==> src/rtl/mem_arbiter_if.sv <==
// Shared bus between the fetch/data requesters, the arbiter and the single RAM port.
// The arbiter takes the slave side; the requesters and RAM model take the master side.
interface mem_arbiter_if;
    logic        iREN;
    logic [31:0] iaddr;
    logic        iwait;
    logic [31:0] iload;
    logic        dREN;
    logic        dWEN;
    logic [31:0] daddr;
    logic [31:0] dstore;
    logic        dwait;
    logic [31:0] dload;
    logic        ramREN;
    logic        ramWEN;
    logic [31:0] ramaddr;
    logic [31:0] ramstore;
    logic [31:0] ramload;
    logic        ramready;

    modport slave (
        input  iREN, iaddr, dREN, dWEN, daddr, dstore, ramload, ramready,
        output iwait, iload, dwait, dload, ramREN, ramWEN, ramaddr, ramstore
    );

    modport master (
        output iREN, iaddr, dREN, dWEN, daddr, dstore, ramload, ramready,
        input  iwait, iload, dwait, dload, ramREN, ramWEN, ramaddr, ramstore
    );
endinterface

==> src/rtl/mem_arbiter.sv <==
// Two-requester arbiter (instruction fetch / data) onto one RAM port, with
// data priority, fetch/data alternation and a per-access timeout.
module mem_arbiter #(
    parameter int unsigned TMO_CYCLES = 16
) (
    input  logic          CLK,
    input  logic          RST,
    mem_arbiter_if.slave  bus,
    output logic          tmo_err
);

    typedef enum logic [1:0] {IDLE, IACC, DACC} state_t;

    localparam logic [7:0] TMO_LAST = 8'(TMO_CYCLES - 1);

    state_t      state;
    state_t      state_nxt;
    logic [7:0]  tmo_cnt;
    logic [31:0] addr_q;
    logic [31:0] store_q;
    logic        wr_q;
    logic        last_data;
    logic        dreq;
    logic        grant_i;
    logic        grant_d;
    logic        done;
    logic        timeout;

    always_ff @(posedge CLK) begin
        if (RST) begin
            state     <= IDLE;
            tmo_cnt   <= 8'd0;
            tmo_err   <= 1'b0;
            addr_q    <= 32'd0;
            store_q   <= 32'd0;
            wr_q      <= 1'b0;
            last_data <= 1'b0;
        end else begin
            state <= state_nxt;
            if (grant_i || grant_d) begin
                tmo_cnt <= 8'd0;
            end else if (state != IDLE && !bus.ramready && tmo_cnt != 8'hFF) begin
                tmo_cnt <= tmo_cnt + 8'd1;
            end
            if (grant_i) begin
                addr_q <= bus.iaddr;
                wr_q   <= 1'b0;
            end
            if (grant_d) begin
                addr_q  <= bus.daddr;
                store_q <= bus.dstore;
                wr_q    <= bus.dWEN;
            end
            // Only a real completion decides whose turn is next; an abort does not.
            if (done) begin
                last_data <= (state == DACC);
            end
            if (timeout) begin
                tmo_err <= 1'b1;
            end
        end
    end

    always_comb begin
        state_nxt    = state;
        grant_i      = 1'b0;
        grant_d      = 1'b0;
        done         = 1'b0;
        timeout      = 1'b0;
        dreq         = bus.dREN | bus.dWEN;
        bus.ramREN   = 1'b0;
        bus.ramWEN   = 1'b0;
        bus.ramaddr  = addr_q;
        bus.ramstore = store_q;
        bus.iload    = bus.ramload;
        bus.dload    = bus.ramload;
        bus.iwait    = bus.iREN;
        bus.dwait    = dreq;

        case (state)
            IDLE: begin
                // Data wins unless it was served last and a fetch is waiting.
                if (bus.iREN && (last_data || !dreq)) begin
                    grant_i   = 1'b1;
                    state_nxt = IACC;
                end else if (dreq) begin
                    grant_d   = 1'b1;
                    state_nxt = DACC;
                end
            end
            IACC, DACC: begin
                if (state == IACC) begin
                    bus.ramREN = 1'b1;
                    bus.iwait  = bus.iREN & ~bus.ramready;
                end else begin
                    bus.ramWEN = wr_q;
                    bus.ramREN = ~wr_q;
                    bus.dwait  = dreq & ~bus.ramready;
                end
                if (bus.ramready) begin
                    done      = 1'b1;
                    state_nxt = IDLE;
                end else if (tmo_cnt >= TMO_LAST) begin
                    timeout   = 1'b1;
                    state_nxt = IDLE;
                end
            end
            default: state_nxt = IDLE;
        endcase
    end

endmodule

==> src/flat_wrapper.sv <==
// flat-port wrapper written by rule: the top's interface ports become plain ports
module mem_arbiter_flat 
#(
    parameter int unsigned TMO_CYCLES = 16
)
  (CLK, RST, tmo_err, bus_iREN, bus_iaddr, bus_dREN, bus_dWEN, bus_daddr, bus_dstore, bus_ramload, bus_ramready, bus_iwait, bus_iload, bus_dwait, bus_dload, bus_ramREN, bus_ramWEN, bus_ramaddr, bus_ramstore);
  mem_arbiter_if bus_i ();
  input  logic CLK;
  input  logic RST;
  output logic tmo_err;
  input wire logic [$bits(bus_i.iREN)-1:0] bus_iREN;
  input wire logic [$bits(bus_i.iaddr)-1:0] bus_iaddr;
  input wire logic [$bits(bus_i.dREN)-1:0] bus_dREN;
  input wire logic [$bits(bus_i.dWEN)-1:0] bus_dWEN;
  input wire logic [$bits(bus_i.daddr)-1:0] bus_daddr;
  input wire logic [$bits(bus_i.dstore)-1:0] bus_dstore;
  input wire logic [$bits(bus_i.ramload)-1:0] bus_ramload;
  input wire logic [$bits(bus_i.ramready)-1:0] bus_ramready;
  output wire logic [$bits(bus_i.iwait)-1:0] bus_iwait;
  output wire logic [$bits(bus_i.iload)-1:0] bus_iload;
  output wire logic [$bits(bus_i.dwait)-1:0] bus_dwait;
  output wire logic [$bits(bus_i.dload)-1:0] bus_dload;
  output wire logic [$bits(bus_i.ramREN)-1:0] bus_ramREN;
  output wire logic [$bits(bus_i.ramWEN)-1:0] bus_ramWEN;
  output wire logic [$bits(bus_i.ramaddr)-1:0] bus_ramaddr;
  output wire logic [$bits(bus_i.ramstore)-1:0] bus_ramstore;
  assign bus_i.iREN = bus_iREN;
  assign bus_i.iaddr = bus_iaddr;
  assign bus_i.dREN = bus_dREN;
  assign bus_i.dWEN = bus_dWEN;
  assign bus_i.daddr = bus_daddr;
  assign bus_i.dstore = bus_dstore;
  assign bus_i.ramload = bus_ramload;
  assign bus_i.ramready = bus_ramready;
  assign bus_iwait = bus_i.iwait;
  assign bus_iload = bus_i.iload;
  assign bus_dwait = bus_i.dwait;
  assign bus_dload = bus_i.dload;
  assign bus_ramREN = bus_i.ramREN;
  assign bus_ramWEN = bus_i.ramWEN;
  assign bus_ramaddr = bus_i.ramaddr;
  assign bus_ramstore = bus_i.ramstore;
  mem_arbiter #(.TMO_CYCLES(TMO_CYCLES)) u_core (.CLK(CLK), .RST(RST), .bus(bus_i), .tmo_err(tmo_err));
endmodule
==> config.mk <==
export PLATFORM = ihp-sg13g2
export DESIGN_NAME = mem_arbiter_flat
export DESIGN_NICKNAME = d
export VERILOG_FILES = /design/src/rtl/mem_arbiter_if.sv /design/src/rtl/mem_arbiter.sv /design/src/flat_wrapper.sv
export SDC_FILE = /design/constraint.sdc
export NUM_CORES = 1
export LEC_CHECK = 0
export BUFFER_PORTS_ARGS = -buffer_cell sg13g2_buf_2
export CAP_MARGIN = 20
export CORE_MARGIN = 35
export CORE_UTILIZATION = 49
export CTS_CLUSTER_DIAMETER = 80
export CTS_CLUSTER_SIZE = 8
export DETAILED_ROUTE_END_ITERATION = 6
export PLACE_DENSITY_LB_ADDON = 0.15
export SLEW_MARGIN = 20
export SYNTH_ARGS = -nofsm -noshare
export SYNTH_HDL_FRONTEND = slang
export SYNTH_SLANG_ARGS = --single-unit
==> constraint.sdc <==
create_clock -name CLK -period 3 [get_ports CLK]
set_input_delay 0.15 -clock CLK [delete_from_list [all_inputs] [get_ports CLK]]
set_output_delay 0.15 -clock CLK [all_outputs]
set_load 0.02 [all_outputs]
Word-level counts from Yosys, hierarchy flattened
Cells that the tools add are included.
{ "totals": {"ff_bits": 77, "wordCells": 59} }
{ "op_classes": {"n_reduce_logical": 13, "n_addsub": 1, "n_eq_ne": 5, "bitwise_logic": 5, "n_mux": 27, "n_lt_le_gt_ge": 1} }
{ "op_table": {"columns": ["op", "n"], "rows": [
  ["$mux W32", 2],
  ["$mux W1", 20],
  ["$add A8 B1 Y8 const B", 1],
  ["$ge A8 B4 Y1 const B", 1],
  ["$mux W2", 4],
  ["$ne A8 B8 Y1 const B", 1],
  ["$pmux W2 S2", 1],
  ["$reduce_bool A2 Y1", 2],
  ["$reduce_or A2 Y1", 2],
  ["$logic_and A1 B1 Y1", 3],
  ["$ne A3 B1 Y1 const B", 1],
  ["$ne A3 B2 Y1 const B", 1],
  ["$and A1 B1 Y1", 2],
  ["$eq A2 B1 Y1 const B", 1],
  ["$eq A2 B2 Y1 const B", 1],
  ["$logic_not A1 Y1", 2],
  ["$logic_not A2 Y1", 1],
  ["$logic_or A1 B1 Y1", 2],
  ["$not A1 Y1", 2],
  ["$reduce_and A2 Y1", 1],
  ["$or A1 B1 Y1", 1]
]} }

Logic depth before layout (Yosys ltp)
Gate-level depths: netlist of the first run.
{ "logic_depth": {"depth_word": 8, "depth_mapped": 6, "mapped_depth_nobuf": 4} }

Worst setup path before layout of the first run
OpenSTA, ideal clock, no wires.
{ "synth_path": {"path_kind": "register to register", "from": "reg u_core.state[0]", "to": "reg u_core.addr_q[24] (netlist: u_core.bus.ramaddr[24])", "arrival_ns": 0.920, "stages_incl_launch_ff": 7, "required_ns": 2.862, "setup_time_ns": 0.138, "path_slack_ns": 1.942, "period_less_slack_ns": 1.058, "path_buffers": 2, "path_cell_list": "dfrbpq_1 > nor2_1 > and3_1 > buf_4 > buf_8 > a21oi_1 > a221oi_1"} }
{ "synth_via": {"elab_chain_len": 3, "word_cells_on_any_way": 5, "classes_between": "mux: 3; reduce/logical: 2"} }
{ "synth_lines": {"columns": ["element", "line_no", "rtl"], "rows": [
  ["start: declaration", "mem_arbiter.sv:16", "state_t state;"],
  ["start signal: assignment", "mem_arbiter.sv:39", "state <= state_nxt;"],
  ["$logic_not A2 Y1 (*)", "mem_arbiter.sv:80", "case (state)"],
  ["$mux W1", "mem_arbiter.sv:80", null],
  ["$mux W32 or $reduce_bool A2 Y1 (tied branches)", null, null],
  ["end signal: assignment", "mem_arbiter.sv:46", "addr_q <= bus.iaddr;"],
  ["end signal: assignment", "mem_arbiter.sv:50", "addr_q <= bus.daddr;"],
  ["end: declaration", "mem_arbiter.sv:19", "logic [31:0] addr_q;"]
]} }
Every way passes the cells marked *; elsewhere a longest branch is shown, timed or not.
A chain may end at the register's enable or synchronous reset.

Worst setup path in the final report of the first run
{ "layout_path": {"from": "reg u_core.state[0]", "to": "reg u_core.addr_q[5] (netlist: u_core.bus.ramaddr[5])"} }
Same word-level chain as after synthesis.

==> flow_summary.json, run 1 <==
{
  "avgSynthCellArea_sq_um": 15.25,
  "run_status": "complete, but fails checks",
  "setup_slack_ns": 1.323,
  "fin_nets": 871,
  "synth.ff_latch_count": 77,
  "violated_checks": "max-fanout violations",
  "timing.setup.critical_path_class": "reg -> reg",
  "totalWireLength_mm": 20.47,
  "synth-warning-count": 1,
  "layout-area-overhead-vs-synth_pct": 41.70,
  "clock_power_share": 0.245,
  "ctsHoldBuffers": 55,
  "dr.first_iter.drc_count": 243,
  "crit_path_cell_trace": "nor2_1 > o21ai_1 > buf_1 > buf_1 > buf_1 > buf_1 > a21oi_1 > a221oi_1",
  "power_report.internal_total_mw": 2.136,
  "start_util": 0.5055,
  "antenna_found_initial": 0,
  "ir_drop_v": 0.004647,
  "finalCriticalPeriod_ns": 1.677,
  "synth.largest_area_cell": "dfrbpq_1",
  "drive_above_1_share": 0.2561,
  "cts_made_buffers": 17,
  "post_cts_resized": 0,
  "pwr_density_cell_nw_per_um2": 269.0,
  "synthDominantCellAreaShare": 0.5286,
  "total_overflow_reported_by_the_global_router": 0,
  "yosys_most_used_dff": "dfrbpq_1",
  "post-place-ws_ns": 1.247,
  "maxClockFrequency_mhz": 596.4,
  "fp.dieArea_sq_um": 36360,
  "post_syn_area_sq_um": 7136,
  "final-setup-viol-count": 0,
  "wire_length_of_the_first_global_routing_pass_mm": 29.05,
  "layout_worst_path_cycle_share": 0.5589,
  "routed-via-count": 3997,
  "drtPass1Iterations": 4,
  "crit_path_top_delay_cell": "dfrbpq_1",
  "kind_of_cell_adding_the_most_delay_to_the_critical_path": "buffers and inverters",
  "grt_overall_usage": 0.07233,
  "power.switching_mw": 0.5843,
  "maximum_number_of_pins_on_one_net_before_global_route_repair": 17,
  "clk_root_buffer_cell": "buf_4",
  "drv_fanout": 1,
  "grt_pass1_vias": 3999,
  "htree_num_levels": 4,
  "finalMaxSlewViolations": 0,
  "chip_width_um": 190.7,
  "clk_latency_ns": 0.33,
  "synthMostInstantiatedCell": "nand2_1",
  "critical_path_peak_fanout": 8,
  "antennaDiodeCount": 0,
  "sequential_cell_fraction_of_total_power": 0.573,
  "worstHoldPathType": "in -> reg",
  "critical_path.most_common_cell": "buf_1",
  "postRouteAntennaNets": 0,
  "leakage_nw": 322.2,
  "clock_tree_from_tritoncts": "done",
  "skew_ns": 0.002230,
  "cts_setup_buffers": 0,
  "crit_path_max_incr_delay_ns": 0.24,
  "dp_hpwl_mm": 16.49,
  "max_cap_viol_count": 0,
  "fill_cells": 666,
  "chipHeight_um": 190.7,
  "final-seq-area_sq_um": 3772,
  "cp_data_arrival_time_ns": 1.86,
  "rsz0062_at_grt": "false",
  "cp.buffers_inverters": 4,
  "max-clock-path-buffers": 2,
  "synth.distinct_cells": 28,
  "synth_top_cells_by_count": "97 x nand2_1, 81 x buf_1, 77 x dfrbpq_1, 72 x a21oi_1, 40 x inv_1",
  "synth_sequential_area_ratio": 0.5286,
  "post_synth_inst_count": 468,
  "max_slew_margin": 0.8281,
  "clock-sinks": 77,
  "worst_slew_pin_slew_ns": 0.4309,
  "power.share.switching": 0.2148,
  "core_sq_um": 14120,
  "number_of_i_o_port_buffers": 170,
  "multiInputGateArea_sq_um": 2384,
  "synth.top_cells.by_area": "dfrbpq_1 53%, nand2_1 9.9%, a21oi_1 9.2%, buf_1 8.2%, a221oi_1 6.9%",
  "rows": 31,
  "hold_viol": 0,
  "post-route-drc-count": 0,
  "ios": 267,
  "cp.required_ns": 3.18,
  "gp_routability_congestion": 0.5762,
  "setup_total_negative_slack_ns": 0,
  "nWellTaps": 0,
  "post_drt_wl_per_cell_um": 27.73,
  "post_drt_via_cell_ratio": 5.416,
  "start_kind": "flip-flop",
  "setup.worst_path.end_class": "flip-flop",
  "power.share.combinational": 0.182,
  "clk_transition_reported_paths_ns": 0.03
}
[layout by cell type, fill, tap and decap left out, types with 7 or more instances in the layout]
master	synthesis	final
a21oi_1	72	72
buf_8	3	16
buf_2	9	170
tiehi	1	77
dlygate4sd3_1	0	57
dfrbpq_1	77	77
a221oi_1	34	34
nor2_1	11	11
inv_1	40	43
nand2_1	97	97
buf_1	81	41
nand3_1	7	7
[worst register-to-register path: cells and delay by family, from the launching register on]
family                 cells  stage delay, ns
AO/OA/AOI/OAI              3            0.42
flip-flops                 1            0.24
AND/OR/NAND/NOR            1            0.13
buffers and inverters      4            0.74
[registers in the layout, indices dropped and copies added (netlist names)]
signal,count
u_core.bus.ramaddr,32
u_core.bus.ramstore,32
u_core.last_data,1
u_core.state,2
u_core.tmo_cnt,8
u_core.tmo_err,1
u_core.wr_q,1
[per-layer routing]
metal | track usage | vias to the layer above | wire length, um
Metal5 | 0 | - | 3
Metal4 | 0.002981 | 2 | 696
Metal3 | 0.1086 | 127 | 8566
Metal2 | 0.1860 | 1840 | 11200
Metal1 | - | 2028 | -
[cell families (layout without fill, tap and decap cells)]
group	after synthesis	after routing	synth area share
AND/OR/NAND/NOR	139	139	0.1556
buffers and inverters	134	328	0.1363
AO/OA/AOI/OAI	115	115	0.1739
other	1	77	0.001017
multiplexers	1	1	0.002543
flip-flops	77	77	0.5286
XOR/XNOR	1	1	0.002034
[through the flow]
stage,hold WS (ns),util,cells,power (mW),instance area (sq um)
3_3_place_gp,0.2854,0.6214,661,2.006,8773
4_1_cts,0.002054,0.7139,736,2.736,10080
5_1_grt,0.001286,0.7162,738,2.827,10110
2_1_floorplan,0.2558,-,544,1.870,7688
3_5_place_dp,0.2873,0.6214,661,2.018,8773
6_report,0.01392,0.7162,738,2.720,10110
[layout make-up]
type                    instances  share of cell area
clock inverters                 3            0.001615
clock buffers                  17             0.03876
flip-flops and latches         77              0.3730
multi-input cells             256              0.2358
repair buffers                268              0.2740
tie cells                      77             0.05527
inverters                      40             0.02153
[power by group through the flow]
stage | Combinational, mW | Sequential (mW) | Clock, mW
floorplan | 0.247 | 1.62 | 0
global placement | 0.437 | 1.57 | 0
detailed placement | 0.447 | 1.57 | 0
CTS | 0.493 | 1.56 | 0.685
global route | 0.543 | 1.56 | 0.720
finish | 0.495 | 1.56 | 0.667
[final timing paths]
check,slack (ns),cells after the start,to,start
worst min-delay path,0.01,3,u_core.bus.ramstore[23]$_SDFFE_PP0P_,bus_dstore[23]
worst min register to register,0.29,2,u_core.bus.ramstore[18]$_SDFFE_PP0P_,u_core.bus.ramstore[18]$_SDFFE_PP0P_
worst max-delay path,1.32,8,u_core.bus.ramaddr[5]$_SDFFE_PP0P_,u_core.state[0]$_SDFFE_PP0P_
worst max register to register,1.32,8,u_core.bus.ramaddr[5]$_SDFFE_PP0P_,u_core.state[0]$_SDFFE_PP0P_
(Power assumes the default switching activity.)
==> inputs of run 2 (changes only) <==
- CORE_UTILIZATION: 49 -> 41
- clock period: 3 -> 1.45 ns (I/O delays scaled with it)
==> run 2 against run 1 <==
The run still ends with max-fanout violations unresolved. Non-clock buffer count is 45 higher. Highest routed layer is now Metal4. Design area rose by 7.2%. Clock power up 110%.
==> flow_summary.json, run 2 (synthesized netlist as in run 1, its figures left out) <==
{
  "gp_routability_congestion": 0.5859,
  "finalNonFillerCells": 783,
  "worstHoldPathType": "in -> reg",
  "pwr_density_cell_nw_per_um2": 531.6,
  "number_of_i_o_port_buffers": 170,
  "clock_tree_from_tritoncts": "done",
  "post-route-drc-count": 0,
  "ir_drop_v": 0.005279,
  "cp.required_ns": 1.65,
  "ios": 267,
  "worst_r2r_endpoint": "u_core.bus.ramstore[18]$_SDFFE_PP0P_",
  "finalCriticalPeriod_ns": 1.290,
  "min-delay-start": "bus_ramready",
  "start_util": 0.4222,
  "final_common_cell": "buf_2",
  "maxClockFrequency_mhz": 775.0,
  "setup_total_negative_slack_ns": 0,
  "antennaDiodeCount": 0,
  "metal3RoutedLength_mm": 9.260,
  "core_sq_um": 16900,
  "layout-area-overhead-vs-synth_pct": 51.84,
  "chipHeight_um": 201.9,
  "wirelength_metal2_mm": 13.02,
  "leakage_nw": 464.6,
  "rows": 34,
  "grt_overall_usage": 0.07266,
  "violated_checks": "max-fanout violations",
  "worst_slew_pin_slew_ns": 0.4569,
  "grt_pass1_vias": 4223,
  "most-common-layout-cells": "178 x buf_2, 98 x dlygate4sd3_1, 97 x nand2_1",
  "total_overflow_reported_by_the_global_router": 0,
  "fp.dieArea_sq_um": 40770,
  "max_cap_viol_count": 0,
  "clock-sinks": 77,
  "chip_width_um": 201.9,
  "clk_root_buffer_cell": "buf_4",
  "run_status": "complete, but fails checks",
  "antenna_found_initial": 0,
  "post_drt_via_cell_ratio": 5.321,
  "max_slew_margin": 0.8178,
  "critical_path_peak_fanout": 8,
  "routed-via-count": 4166,
  "drv_fanout": 1,
  "drive_above_1_share": 0.2542,
  "dp_hpwl_mm": 17.25,
  "totalWireLength_mm": 22.95,
  "clk_transition_reported_paths_ns": 0.04,
  "start_kind": "flip-flop",
  "clk_latency_ns": 0.33,
  "detailroute.wirelength.metal4_um": 668,
  "worst-r2r-setup-slack_ns": 0.16,
  "nWellTaps": 0,
  "max-clock-path-buffers": 2,
  "highest-signal-layer": "Metal4",
  "maximum_number_of_pins_on_one_net_before_global_route_repair": 17,
  "hold-path-endpoint": "u_core.tmo_cnt[4]$_SDFFE_PP0P_",
  "worstRegToRegCells": 7,
  "fin_nets": 916,
  "hold_viol": 0,
  "htree_num_levels": 4,
  "layout_worst_path_cycle_share": 0.8899,
  "final-setup-viol-count": 0,
  "drtPass1Iterations": 4,
  "finalMaxSlewViolations": 0,
  "timing.rr.start": "u_core.state[0]$_SDFFE_PP0P_",
  "skew_ns": 0.004401,
  "post_drt_wl_per_cell_um": 29.31,
  "timing.setup.critical_path_class": "reg -> reg",
  "wire_length_of_the_first_global_routing_pass_mm": 32.75,
  "setup.worst_path.end_class": "flip-flop",
  "postRouteAntennaNets": 0,
  "rsz0062_at_grt": "false",
  "hold_depth": 4,
  "cp_data_arrival_time_ns": 1.49,
  "cells_after_dpl": 665,
  "cts_made_buffers": 17,
  "critPathLaunch": "u_core.state[0]$_SDFFE_PP0P_",
  "dr.first_iter.drc_count": 330
}
[run 2: metrics by stage]
step / hold WS, ns / power (mW) / area [sq um] / util / setup slack [ns]
after global routing: 0.001234 / 6.003 / 10840 / 0.6410 / 0.03582
after detailed placement: 0.1451 / 4.202 / 8823 / 0.5220 / 0.08646
after global placement: 0.1451 / 4.184 / 8823 / 0.5220 / 0.1444
after CTS: 0.002017 / 5.797 / 10830 / 0.6408 / 0.06450
final: 0.02030 / 5.760 / 10840 / 0.6410 / 0.1597
after floorplan: 0.1783 / 3.869 / 7688 / - / 0.3917
[run 2: metal layers]
metal | vias to the layer above | track usage
Metal5 | - | 0
Metal3 | 126 | 0.1070
Metal2 | 1925 | 0.1903
Metal1 | 2115 | -
Metal4 | 0 | 0.002517
[run 2: repair_timing]
action                                 CTS  global route
setup endpoints to repair                0            16
gates resized for setup                  0             1
endpoints found under the hold margin   65             0
hold buffers                            98             0
setup buffers                            0             0
[run 2: worst max-delay path by stage]
stage,to,cells past startpoint
6_report,u_core.bus.ramstore[18]$_SDFFE_PP0P_,7
5_1_grt,u_core.bus.ramaddr[15]$_SDFFE_PP0P_,6
4_1_cts,u_core.bus.ramstore[17]$_SDFFE_PP0P_,7
3_5_place_dp,u_core.bus.ramstore[17]$_SDFFE_PP0P_,7
3_3_place_gp,u_core.bus.ramstore[17]$_SDFFE_PP0P_,7
2_1_floorplan,u_core.bus.ramaddr[24]$_SDFFE_PP0P_,6
[run 2: final cells by class]
class                   count  area (sq um)
multi-input cells         256          2388
repair buffers            313          3491
tie cells                  77         558.8
flip-flops and latches     77          3772
clock buffers              17         391.9
fillers                   844          6067
inverters                  40         217.7
clock inverters             3         16.33
[run 2: where the power goes]
| group | switching (mW) | internal, mW |
|---|---|---|
| clock | 0.568 | 0.836 |
| combinational | 0.623 | 0.505 |
| sequential | 0.0746 | 3.15 |
[run 2: worst max-delay path, stage by stage, from the launching register on]
cell	delay, ns
dfrbpq_1	0.24
nor2_2	0.14
and3_1	0.16
buf_2	0.13
buf_2	0.14
buf_1	0.18
nand2_1	0.09
a21oi_1	0.09
